<file path="src/rtl/trap_pkg.sv">
// Shared types for the trapezoid feeder.
// Vertex word layout and feeder FSM states.
package trap_pkg;

  localparam int WORDS_PER_TRAP = 4;

  typedef struct packed {
    logic [7:0] x;
    logic [7:0] y;
  } vertex_t;

  typedef enum logic [1:0] {
    IDLE,
    SEND,
    GUARD,
    WAIT
  } feeder_state_e;

endpackage

</file>
<file path="src/rtl/trap_word_fifo.sv">
// Synchronous vertex-word FIFO with registered read data.
// rd_data holds the popped word for one cycle and is zero otherwise.
module trap_word_fifo
  import trap_pkg::*;
#(
  parameter int DEPTH = 16,
  localparam int AW = $clog2(DEPTH)
) (
  input  logic        clk,
  input  logic        reset,
  input  logic        push,
  input  vertex_t     wr_data,
  input  logic        pop,
  output vertex_t     rd_data,
  output logic [AW:0] count
);

  localparam logic [AW:0] FULL = (AW + 1)'(DEPTH);

  vertex_t mem [DEPTH];
  logic [AW-1:0] wr_ptr;
  logic [AW-1:0] rd_ptr;
  logic push_ok;
  logic pop_ok;

  assign push_ok = push && (count != FULL);
  assign pop_ok  = pop && (count != '0);

  always_ff @(posedge clk) begin
    if (push_ok) mem[wr_ptr] <= wr_data;
  end

  always_ff @(posedge clk or posedge reset) begin
    if (reset) begin
      wr_ptr  <= '0;
      rd_ptr  <= '0;
      count   <= '0;
      rd_data <= '0;
    end else begin
      if (push_ok) wr_ptr <= wr_ptr + 1'b1;
      if (pop_ok) rd_ptr <= rd_ptr + 1'b1;
      rd_data <= pop_ok ? mem[rd_ptr] : '0;
      unique case ({push_ok, pop_ok})
        2'b10:   count <= count + 1'b1;
        2'b01:   count <= count - 1'b1;
        default: count <= count;
      endcase
    end
  end

endmodule

</file>
<file path="src/rtl/trapezoid_feeder.sv">
// Trapezoid renderer vertex feeder: buffers host words and
// issues 4-word bursts on nt/xi/yi when the renderer is idle.
module trapezoid_feeder
  import trap_pkg::*;
#(
  parameter int DEPTH = 16,
  parameter int CNT_W = 32,
  localparam int CW = $clog2(DEPTH) + 1
) (
  input  logic             clk,
  input  logic             reset,
  input  logic             in_valid,
  input  logic [15:0]      in_data,
  output logic             in_ready,
  input  logic             busy,
  input  logic             po,
  output logic             nt,
  output logic [7:0]       xi,
  output logic [7:0]       yi,
  output logic [CW-1:0]    fifo_count,
  output logic [CNT_W-1:0] trap_sent,
  output logic [CNT_W-1:0] pix_count,
  output logic             idle
);

  localparam logic [CW-1:0] FULL = CW'(DEPTH);
  localparam logic [CW-1:0] TRAP_WORDS = CW'(WORDS_PER_TRAP);

  feeder_state_e state;
  logic [1:0] k;
  logic push;
  logic pop;
  logic start;
  vertex_t rd_word;

  assign in_ready = !reset && (fifo_count != FULL);
  assign push = in_valid && in_ready;
  assign start = (state == IDLE) && !busy
              && (fifo_count >= TRAP_WORDS);
  assign pop = start || ((state == SEND) && (k != 2'd3));

  trap_word_fifo #(
    .DEPTH(DEPTH)
  ) u_fifo (
    .clk    (clk),
    .reset  (reset),
    .push   (push),
    .wr_data(vertex_t'(in_data)),
    .pop    (pop),
    .rd_data(rd_word),
    .count  (fifo_count)
  );

  // FIFO read register is zero outside SEND, so it drives xi/yi directly
  assign xi = rd_word.x;
  assign yi = rd_word.y;

  assign idle = (fifo_count == '0) && (state == IDLE) && !busy;

  always_ff @(posedge clk or posedge reset) begin
    if (reset) begin
      state     <= IDLE;
      k         <= '0;
      nt        <= 1'b0;
      trap_sent <= '0;
      pix_count <= '0;
    end else begin
      nt <= start;
      pix_count <= pix_count + CNT_W'(po);
      unique case (state)
        IDLE: begin
          if (start) begin
            state <= SEND;
            k     <= '0;
          end
        end
        SEND: begin
          if (k == 2'd3) begin
            state     <= GUARD;
            trap_sent <= trap_sent + 1'b1;
          end else begin
            k <= k + 1'b1;
          end
        end
        GUARD: state <= WAIT;
        WAIT: begin
          if (!busy) state <= IDLE;
        end
        default: state <= IDLE;
      endcase
    end
  end

endmodule

</file>
<file path="config.mk">
export PLATFORM = ihp-sg13g2
export DESIGN_NAME = trapezoid_feeder
export DESIGN_NICKNAME = d
export VERILOG_FILES = /design/src/rtl/trap_pkg.sv /design/src/rtl/trap_word_fifo.sv /design/src/rtl/trapezoid_feeder.sv
export SDC_FILE = /design/constraint.sdc
export NUM_CORES = 1
export LEC_CHECK = 0
export ABC_CLOCK_PERIOD_IN_PS = 2500
export BUFFER_PORTS_ARGS = -buffer_cell sg13g2_buf_2
export CAP_MARGIN = 30
export CORE_ASPECT_RATIO = 1.5
export CORE_UTILIZATION = 35
export DETAILED_ROUTE_END_ITERATION = 10
export HOLD_SLACK_MARGIN = 0.1
export PLACE_DENSITY = 0.57
export SYNTH_ARGS = -nofsm -noshare
export SYNTH_HDL_FRONTEND = slang
export SYNTH_SLANG_ARGS = --single-unit
</file>
<file path="constraint.sdc">
create_clock -name clk -period 2.5 [get_ports clk]
set_input_delay 0 -clock clk [delete_from_list [all_inputs] [get_ports clk]]
set_output_delay 0 -clock clk [all_outputs]
set_load 0.01 [all_outputs]
</file>
==> results of run 1 <==
## critical path, delay by kind of cell (launching register included)
| kind | cells | cell delay [ps] |
|---|---|---|
| DFF | 1 | 250 |
| buffers and inverters | 1 | 290 |
| and+or+nand+nor | 3 | 940 |
| muxes | 1 | 170 |
| AOI/OAI and AO/OA | 1 | 110 |
## area by class of cell
class	count	area (um2)	share of cell area [%]
tie	256	1858	5.390
multi-input combinational	606	10280	29.83
clock buffer	58	2631	7.632
inverter	8	43.55	0.1263
sequential	354	17340	50.31
timing repair buffer	261	2312	6.706
## stage by stage
stage | cells | total power, mW | util, % | hold WS [ps]
finish | 1543 | 20.74 | 42.32 | 282.2
global route | 1543 | 21.58 | 42.32 | 232.0
floorplan | 1335 | 14.52 | - | 35.26
CTS | 1543 | 20.91 | 42.32 | 211.3
detailed placement | 1464 | 15.73 | 38.66 | 171.5
global placement | 1464 | 15.66 | 38.66 | 170.3
## layer usage
metal,wire length [um],share of wire (%),track usage [%]
Metal3,23880,45,10.57
Metal4,433,0.82,0
Metal5,50,0.094,0
Metal2,28720,54,16.77
## power groups by stage
stage	sequential, mW	combinational, mW	clock (mW)
global route	11.5	4.70	5.39
global placement	11.4	4.30	0
floorplan	11.1	3.45	0
finish	11.3	4.34	5.09
detailed placement	11.4	4.34	0
CTS	11.3	4.40	5.18
## layout by cell type, fill, tap and decap left out, types with 9 or more instances in the layout
cell type / synthesis / routed
sg13g2_a21oi_1: 18 / 18
sg13g2_a22oi_1: 34 / 34
sg13g2_and2_1: 9 / 9
sg13g2_and4_1: 9 / 9
sg13g2_buf_1: 62 / 121
sg13g2_buf_16: 4 / 58
sg13g2_buf_2: 11 / 117
sg13g2_dfrbpq_1: 354 / 354
sg13g2_dlygate4sd3_1: 0 / 21
sg13g2_mux2_1: 257 / 257
sg13g2_mux4_1: 64 / 64
sg13g2_nand2_1: 33 / 33
sg13g2_nand3_1: 25 / 25
sg13g2_nand4_1: 25 / 25
sg13g2_nor3_1: 9 / 9
sg13g2_tiehi: 1 / 256
sg13g2_xnor2_1: 60 / 60
sg13g2_xor2_1: 17 / 17
## sequential cells by signal, summed over array words and instances (netlist names)
name and count:
u_fifo.count 5, nt 1, u_fifo.wr_ptr 4, state 2
u_fifo.rd_data 16, trap_sent 32, pix_count 32, u_fifo.mem 256
u_fifo.rd_ptr 4, k 2
## kinds of logic (layout without fill, tap and decap cells)
family	Yosys count	count (layout)
AOI/OAI and AO/OA	59	59
xor gates and xnor gates	77	77
buffers and inverters	119	327
DFF	354	354
muxes	321	321
other	1	256
and+or+nand+nor	149	149
## what timing repair did
| action | CTS | global route |
|---|---|---|
| gates resized for setup | 0 | 0 |
| hold buffers | 21 | 0 |
| hold endpoints to repair | 148 | 0 |
| setup buffers | 0 | 0 |
## path summary, 6_finish.rpt
check / startpoint / end / slack, ps / cells after the start
max reg2reg: u_fifo.count[1] / u_fifo.mem[7][5] / 610 / 6
min: in_data[10] / u_fifo.mem[8][10] / 280 / 3
max in group asynchronous: reset / u_fifo.rd_data[1] / 1220 / 6
max: u_fifo.count[1] / u_fifo.mem[7][5] / 610 / 6
min in group asynchronous: reset / pix_count[26] / 490 / 3
min reg2reg: trap_sent[31] / trap_sent[31] / 290 / 1
==> impl_metrics.xml, run 1 <==
<?xml version="1.0" encoding="UTF-8"?>
<metrics>
  <group name="run_status">
    <metric name="run_status" unit="">complete, no violations</metric>
  </group>
  <group name="synthesis">
    <metric name="basic_gate_share_of_the_synthesized_area_counting_and_or_nand_and_nor_cells" unit="%">5.033</metric>
    <metric name="synth_compound_area_share" unit="%">2.087</metric>
    <metric name="synth.yosys.seq_area_share" unit="%">59.84</metric>
    <metric name="syn_avg_cell_area" unit="um2">26.84</metric>
    <metric name="synth_ff_type" unit="">sg13g2_dfrbpq_1</metric>
    <metric name="post_synth_most_frequent_cells" unit="">354 x sg13g2_dfrbpq_1, 257 x sg13g2_mux2_1, 64 x sg13g2_mux4_1, 62 x sg13g2_buf_1, 60 x sg13g2_xnor2_1</metric>
    <metric name="synth_largest_area_cell" unit="">sg13g2_dfrbpq_1</metric>
    <metric name="syn_inst" unit="">1080</metric>
    <metric name="yosysTopAreaCellShare" unit="%">59.84</metric>
    <metric name="synthXorXnorAreaFrac" unit="%">3.856</metric>
    <metric name="syn-cell-area" unit="um2">28980</metric>
    <metric name="number_of_register_bits_inferred_by_synthesis" unit="">354</metric>
    <metric name="yosys_warnings" unit="">1</metric>
    <metric name="yosys.cell_count.top_type" unit="">sg13g2_dfrbpq_1</metric>
    <metric name="post_synth_mux_area_share" unit="%">24.50</metric>
    <metric name="synth_comb_area_leader" unit="">multiplexers</metric>
    <metric name="synth_top_cells_by_area" unit="">sg13g2_dfrbpq_1 60%, sg13g2_mux2_1 16%, sg13g2_mux4_1 8.4%, sg13g2_xnor2_1 3.0%, sg13g2_buf_1 1.6%</metric>
    <metric name="post_synth_num_cell_types" unit="">33</metric>
  </group>
  <group name="routing">
    <metric name="vias_after_detailed_routing" unit="">9329</metric>
    <metric name="drc" unit="">0</metric>
    <metric name="detail_route.vias_per_cell" unit="">6.046</metric>
    <metric name="drt-pass1-iter-count" unit="">4</metric>
    <metric name="initial_detailed_routing_violation_count" unit="">502</metric>
    <metric name="avg_wl_per_cell" unit="um">34.40</metric>
    <metric name="drt_wl_total" unit="um">53080</metric>
    <metric name="postRouteAntennaNets" unit="">0</metric>
  </group>
  <group name="clocking">
    <metric name="clockRootBuffer" unit="">sg13g2_buf_16</metric>
    <metric name="clkSlewWorstSetupHoldPaths" unit="ps">30</metric>
    <metric name="clk-insertion-delay-late" unit="ps">280</metric>
    <metric name="numCtsBuffers" unit="">54</metric>
    <metric name="clock_tree_from_tritoncts" unit="">built</metric>
    <metric name="h-tree-depth" unit="">3</metric>
    <metric name="cts.path.max_buffers" unit="">3</metric>
    <metric name="clkSinkCount" unit="">354</metric>
  </group>
  <group name="sta">
    <metric name="clock.fmax" unit="MHz">530.5</metric>
    <metric name="worst_clock_skew" unit="ps">8.347</metric>
    <metric name="worstMarginPinSlew" unit="ps">710.1</metric>
    <metric name="slew_limit_fails" unit="">0</metric>
    <metric name="max-slew-margin-rel" unit="%">71.68</metric>
    <metric name="setup_slack" unit="ps">614.9</metric>
    <metric name="fin_tns_setup" unit="ps">0</metric>
    <metric name="part_of_the_cycle_the_worst_path_needs" unit="%">75.40</metric>
    <metric name="hold_violations" unit="">0</metric>
    <metric name="fanout_violations" unit="">0</metric>
    <metric name="final_period_minus_worst_setup_slack" unit="ps">1885</metric>
    <metric name="finalSetupViolations" unit="">0</metric>
    <metric name="grt_setup_unrepaired" unit="">no</metric>
  </group>
  <group name="floorplanning">
    <metric name="core-area" unit="um2">81460</metric>
    <metric name="core.rowCount" unit="">92</metric>
    <metric name="die_w" unit="um">270.0</metric>
    <metric name="n_tap_cell" unit="">0</metric>
    <metric name="die_outline_area" unit="um2">104600</metric>
    <metric name="die_extent_in_y" unit="um">387.4</metric>
    <metric name="io_pins" unit="">109</metric>
    <metric name="initial_utilization" unit="%">35.58</metric>
  </group>
  <group name="pwr">
    <metric name="pwr-share-clk" unit="%">24.6</metric>
    <metric name="power.ir.vdd_worst" unit="mV">13.15</metric>
    <metric name="internal_power" unit="mW">16.47</metric>
    <metric name="power-per-cell-area" unit="nW/um2">601.7</metric>
    <metric name="leakagePower" unit="nW">3179</metric>
    <metric name="power.share.combinational" unit="%">20.9</metric>
    <metric name="switching_share" unit="%">20.59</metric>
    <metric name="power_switching" unit="mW">4.270</metric>
    <metric name="share_seq_of_total_power" unit="%">54.5</metric>
  </group>
  <group name="setup_path">
    <metric name="critical_path_peak_fanout" unit="">7</metric>
    <metric name="worstPathCellList" unit="">nor4_2, a21oi_2, and2_1, nand4_1, buf_1, mux2_1</metric>
    <metric name="worst-setup-path-type" unit="">reg2reg</metric>
    <metric name="worst_ep_required_time" unit="ps">2650</metric>
    <metric name="startpoint_type" unit="">register</metric>
    <metric name="timing.critical_path.slowest_cell_delay" unit="ps">630</metric>
    <metric name="timing.critical_path.arrival" unit="ps">2040</metric>
    <metric name="cell_with_the_largest_stage_delay_on_the_worst_path" unit="">sg13g2_nand4_1</metric>
    <metric name="setup.worst_path.end_class" unit="">register</metric>
  </group>
  <group name="global_route">
    <metric name="gr-usage-all-layers" unit="%">6.686</metric>
    <metric name="globalRouteOverflowTotal" unit="">0</metric>
    <metric name="first_global_vias" unit="">10140</metric>
    <metric name="antenna_found_initial" unit="">0</metric>
    <metric name="grt_max_degree" unit="">9</metric>
    <metric name="global_route_wire_length_before_repair" unit="um">79220</metric>
  </group>
  <group name="placed_design">
    <metric name="post-place-ws" unit="ps">589.5</metric>
    <metric name="place_congestion" unit="">0.4798</metric>
    <metric name="cell_area_after_placement" unit="um2">31500</metric>
    <metric name="post-dp-hpwl" unit="um">39180</metric>
    <metric name="io_buffers" unit="">108</metric>
  </group>
  <group name="final_layout">
    <metric name="drive_gt1_share" unit="%">11.86</metric>
    <metric name="areaGrowthSynthToFinish" unit="%">18.93</metric>
    <metric name="fillCellCount" unit="">4663</metric>
    <metric name="post-route-cell-area" unit="um2">34470</metric>
    <metric name="finalNetCount" unit="">1562</metric>
    <metric name="n_antenna_cell" unit="">0</metric>
  </group>
  <group name="min_path">
    <metric name="worstHoldPathType" unit="">in2reg</metric>
  </group>
  <group name="run">
    <metric name="drv_cap" unit="">0</metric>
  </group>
</metrics>
Power figures use the tool's default switching activity.
==> run 2, diff against run 1 <==
--- a/config.mk
+++ b/config.mk
@@ -5,14 +5,15 @@
 export SDC_FILE = /design/constraint.sdc
 export NUM_CORES = 1
 export LEC_CHECK = 0
-export ABC_CLOCK_PERIOD_IN_PS = 2500
+export ABC_AREA = 1
+export ABC_CLOCK_PERIOD_IN_PS = 1700
 export BUFFER_PORTS_ARGS = -buffer_cell sg13g2_buf_2
 export CAP_MARGIN = 30
 export CORE_ASPECT_RATIO = 1.5
 export CORE_UTILIZATION = 35
 export DETAILED_ROUTE_END_ITERATION = 10
 export HOLD_SLACK_MARGIN = 0.1
-export PLACE_DENSITY = 0.57
+export PLACE_DENSITY = 0.59
 export SYNTH_ARGS = -nofsm -noshare
 export SYNTH_HDL_FRONTEND = slang
 export SYNTH_SLANG_ARGS = --single-unit
==> constraint.sdc (replaced) <==
create_clock -name clk -period 1.7 [get_ports clk]
set_input_delay 0 -clock clk [delete_from_list [all_inputs] [get_ports clk]]
set_output_delay 0 -clock clk [all_outputs]
set_load 0.01 [all_outputs]
==> impl_metrics.xml, run 2 <==
<?xml version="1.0" encoding="UTF-8"?>
<metrics>
  <group name="synthesis">
    <metric name="yosys_warnings" unit="">1</metric>
    <metric name="synth_ff_type" unit="">sg13g2_dfrbpq_1</metric>
    <metric name="yosysTopAreaCellShare" unit="%">60.50</metric>
    <metric name="number_of_register_bits_inferred_by_synthesis" unit="">354</metric>
    <metric name="yosys.cell_count.top_type" unit="">sg13g2_dfrbpq_1</metric>
    <metric name="post_synth_most_frequent_cells" unit="">354 x sg13g2_dfrbpq_1, 342 x sg13g2_nand2_1, 275 x sg13g2_o21ai_1, 124 x sg13g2_nand3_1, 116 x sg13g2_nand2b_1</metric>
    <metric name="synth_largest_area_cell" unit="">sg13g2_dfrbpq_1</metric>
    <metric name="synth.yosys.seq_area_share" unit="%">60.50</metric>
    <metric name="syn_avg_cell_area" unit="um2">17.10</metric>
    <metric name="syn_inst" unit="">1676</metric>
    <metric name="synth_top_cells_by_area" unit="">sg13g2_dfrbpq_1 60%, sg13g2_o21ai_1 8.7%, sg13g2_nand2_1 8.7%, sg13g2_nand3_1 3.9%, sg13g2_nand2b_1 3.7%</metric>
    <metric name="post_synth_num_cell_types" unit="">24</metric>
    <metric name="syn-cell-area" unit="um2">28670</metric>
  </group>
  <group name="setup_path">
    <metric name="setup.worst_path.end_class" unit="">register</metric>
    <metric name="timing.critical_path.slowest_cell_delay" unit="ps">180</metric>
    <metric name="worst-setup-path-type" unit="">reg2reg</metric>
    <metric name="cell_with_the_largest_stage_delay_on_the_worst_path" unit="">sg13g2_dfrbpq_2</metric>
    <metric name="critical_path_peak_fanout" unit="">3</metric>
    <metric name="startpoint_type" unit="">register</metric>
    <metric name="critical_path.reg2reg.endpoint" unit="">pix_count[29]</metric>
    <metric name="worstPathCellList" unit="">nand3_1, nor3_2, nand4_1, nor3_2, nand4_1, nor3_2, nand4_1, buf_2, nor3_2, nand4_1, buf_2, nor2_1, nand3b_1, xnor2_1</metric>
    <metric name="worst_ep_required_time" unit="ps">1860</metric>
    <metric name="reg2reg_setup_slack" unit="ps">-300</metric>
    <metric name="critPathBufInv" unit="">2</metric>
    <metric name="cell_depth_of_the_worst_flop_to_flop_path" unit="">14</metric>
    <metric name="reg2reg_launch_point" unit="">pix_count[1]</metric>
    <metric name="timing.critical_path.arrival" unit="ps">2150</metric>
    <metric name="setup.worst_path.start" unit="">pix_count[1]</metric>
    <metric name="path_delay_family" unit="">simple AND/OR/NAND/NOR gates</metric>
  </group>
  <group name="routing">
    <metric name="avg_wl_per_cell" unit="um">27.23</metric>
    <metric name="drt-pass1-iter-count" unit="">5</metric>
    <metric name="wl_metal4" unit="um">1990</metric>
    <metric name="detail_route.vias_per_cell" unit="">5.748</metric>
    <metric name="drc" unit="">0</metric>
    <metric name="drt_wl_total" unit="um">62840</metric>
    <metric name="metal3_length" unit="um">27630</metric>
    <metric name="postRouteAntennaNets" unit="">0</metric>
    <metric name="vias_after_detailed_routing" unit="">13270</metric>
    <metric name="initial_detailed_routing_violation_count" unit="">698</metric>
    <metric name="metal2_length" unit="um">33230</metric>
  </group>
  <group name="pwr">
    <metric name="power.ir.vdd_worst" unit="mV">19.66</metric>
    <metric name="power-per-cell-area" unit="nW/um2">844.6</metric>
    <metric name="power" unit="mW">30.78</metric>
    <metric name="leakagePower" unit="nW">2997</metric>
  </group>
  <group name="sta">
    <metric name="final_period_minus_worst_setup_slack" unit="ps">1997</metric>
    <metric name="hold_violations" unit="">0</metric>
    <metric name="worstMarginPinSlew" unit="ps">303.0</metric>
    <metric name="finalSetupViolations" unit="">28</metric>
    <metric name="fin_tns_setup" unit="ps">-4561</metric>
    <metric name="clock.fmax" unit="MHz">500.8</metric>
    <metric name="worst_clock_skew" unit="ps">5.669</metric>
    <metric name="part_of_the_cycle_the_worst_path_needs" unit="%">117.5</metric>
    <metric name="grt_setup_unrepaired" unit="">yes</metric>
    <metric name="hold_ws" unit="ps">112.5</metric>
    <metric name="max-slew-margin-rel" unit="%">87.91</metric>
    <metric name="fanout_violations" unit="">0</metric>
    <metric name="setup_slack" unit="ps">-296.7</metric>
    <metric name="slew_limit_fails" unit="">0</metric>
  </group>
  <group name="placed_design">
    <metric name="numPlacedInstances" unit="">2202</metric>
    <metric name="post-dp-hpwl" unit="um">47150</metric>
    <metric name="cell_area_after_placement" unit="um2">33130</metric>
    <metric name="place_congestion" unit="">0.4892</metric>
    <metric name="io_buffers" unit="">108</metric>
  </group>
  <group name="final_layout">
    <metric name="finalNetCount" unit="">2327</metric>
    <metric name="biggestRegsByFlops" unit="">u_fifo.mem (256), pix_count (32), trap_sent (32)</metric>
    <metric name="max_flop_register" unit="">u_fifo.mem</metric>
    <metric name="post-route-cell-area" unit="um2">36440</metric>
    <metric name="largest_register_ff_count" unit="">256</metric>
    <metric name="drive_gt1_share" unit="%">12.69</metric>
    <metric name="finish.cell_count_without_fillers" unit="">2308</metric>
    <metric name="areaGrowthSynthToFinish" unit="%">27.13</metric>
    <metric name="mostFrequentLayoutCell" unit="">sg13g2_dfrbpq_1</metric>
    <metric name="n_antenna_cell" unit="">0</metric>
    <metric name="mostFrequentLayoutCells" unit="">350 x sg13g2_dfrbpq_1, 331 x sg13g2_nand2_1, 275 x sg13g2_o21ai_1</metric>
  </group>
  <group name="global_route">
    <metric name="gr-usage-all-layers" unit="%">7.903</metric>
    <metric name="globalRouteOverflowTotal" unit="">0</metric>
    <metric name="antenna_found_initial" unit="">0</metric>
    <metric name="grt_max_degree" unit="">9</metric>
    <metric name="global_route_wire_length_before_repair" unit="um">95390</metric>
    <metric name="first_global_vias" unit="">13410</metric>
  </group>
  <group name="floorplanning">
    <metric name="core-area" unit="um2">81130</metric>
    <metric name="io_pins" unit="">109</metric>
    <metric name="die_w" unit="um">268.7</metric>
    <metric name="core.rowCount" unit="">92</metric>
    <metric name="die_extent_in_y" unit="um">385.5</metric>
    <metric name="initial_utilization" unit="%">35.34</metric>
    <metric name="n_tap_cell" unit="">0</metric>
    <metric name="die_outline_area" unit="um2">103600</metric>
  </group>
  <group name="clocking">
    <metric name="clkSlewWorstSetupHoldPaths" unit="ps">30</metric>
    <metric name="numCtsBuffers" unit="">54</metric>
    <metric name="clockRootBuffer" unit="">sg13g2_buf_16</metric>
    <metric name="cts.path.max_buffers" unit="">3</metric>
    <metric name="clk-insertion-delay-late" unit="ps">280</metric>
    <metric name="h-tree-depth" unit="">3</metric>
    <metric name="clock_tree_from_tritoncts" unit="">built</metric>
    <metric name="clkSinkCount" unit="">354</metric>
  </group>
  <group name="run">
    <metric name="drv_cap" unit="">0</metric>
  </group>
  <group name="min_path">
    <metric name="holdPathStages" unit="">4</metric>
    <metric name="worstHoldPathType" unit="">in2reg</metric>
    <metric name="timing.hold.worst.start" unit="">in_valid</metric>
    <metric name="worst_hold_path.endpoint" unit="">u_fifo.wr_ptr[0]</metric>
  </group>
  <group name="run_status">
    <metric name="run_status" unit="">finished, violations left</metric>
    <metric name="violations" unit="">setup timing</metric>
  </group>
</metrics>
==> run 2: how the worst max path moves through the flow <==
stage | to | slack (ps) | depth (start not counted)
after floorplan | pix_count[29] | -610 | 12
after global placement | pix_count[31] | -290 | 15
after detailed placement | pix_count[29] | -310 | 14
after CTS | pix_count[29] | -320 | 14
after global routing | pix_count[31] | -510 | 15
final | pix_count[29] | -300 | 14
==> run 2: area by class of cell <==
cell class / instances / area, um2
Clock buffer: 58 / 2631
Fill cell: 4853 / 44680
Multi-Input combinational cell: 1136 / 10240
Tie cell: 256 / 1858
Inverter: 70 / 388.3
Sequential cell: 354 / 17350
Timing Repair Buffer: 434 / 3983
==> run 2: repair_timing <==
item	CTS	global route
endpoints found under the hold margin	59	0
pin swaps	8	12
resized for setup	7	26
gates cloned	0	0
hold buffers	19	0
setup buffers	29	5
endpoints found under the setup margin	29	268
==> run 2: cells by family (layout without fill, tap and decap cells) <==
logic type	after synthesis	after routing	synth area share, %
buffers and inverters	185	562	4.241
and+or+nand+nor	681	681	19.48
DFF	354	354	60.50
xor gates and xnor gates	60	60	3.038
AOI/OAI and AO/OA	395	395	12.72
other	1	256	0.02532
==> run 2: through the flow <==
| step | utilization (%) | setup WS [ps] |
|---|---|---|
| 3_5_place_dp | 40.83 | -314.8 |
| 6_report | 44.92 | -296.7 |
| 5_1_grt | 44.92 | -510.7 |
| 3_3_place_gp | 40.83 | -286.9 |
| 4_1_cts | 44.76 | -324.8 |
| 2_1_floorplan | - | -606.4 |
==> run 2: layer usage <==
metal	track usage, %	part of all wire [%]	vias up
Metal1	-	-	6882
Metal2	19.61	53	6135
Metal3	12.47	44	249
Metal4	0.2648	3.2	0
Metal5	0	0	-
==> run 2: worst reg2reg max path: cells and delay by family (launching register included) <==
family                    cells  stage delay, ps
and+or+nand+nor              11            1340
buffers and inverters         2             230
DFF                           1             180
xor gates and xnor gates      1             110
==> run 2: where the power goes <==
part           total [mW]  internal, mW  switching (mW)
Combinational        6.91          2.83            4.08
Sequential           16.4          15.4            1.01
Clock                7.48          4.96            2.52
Total                30.8          23.2            7.62
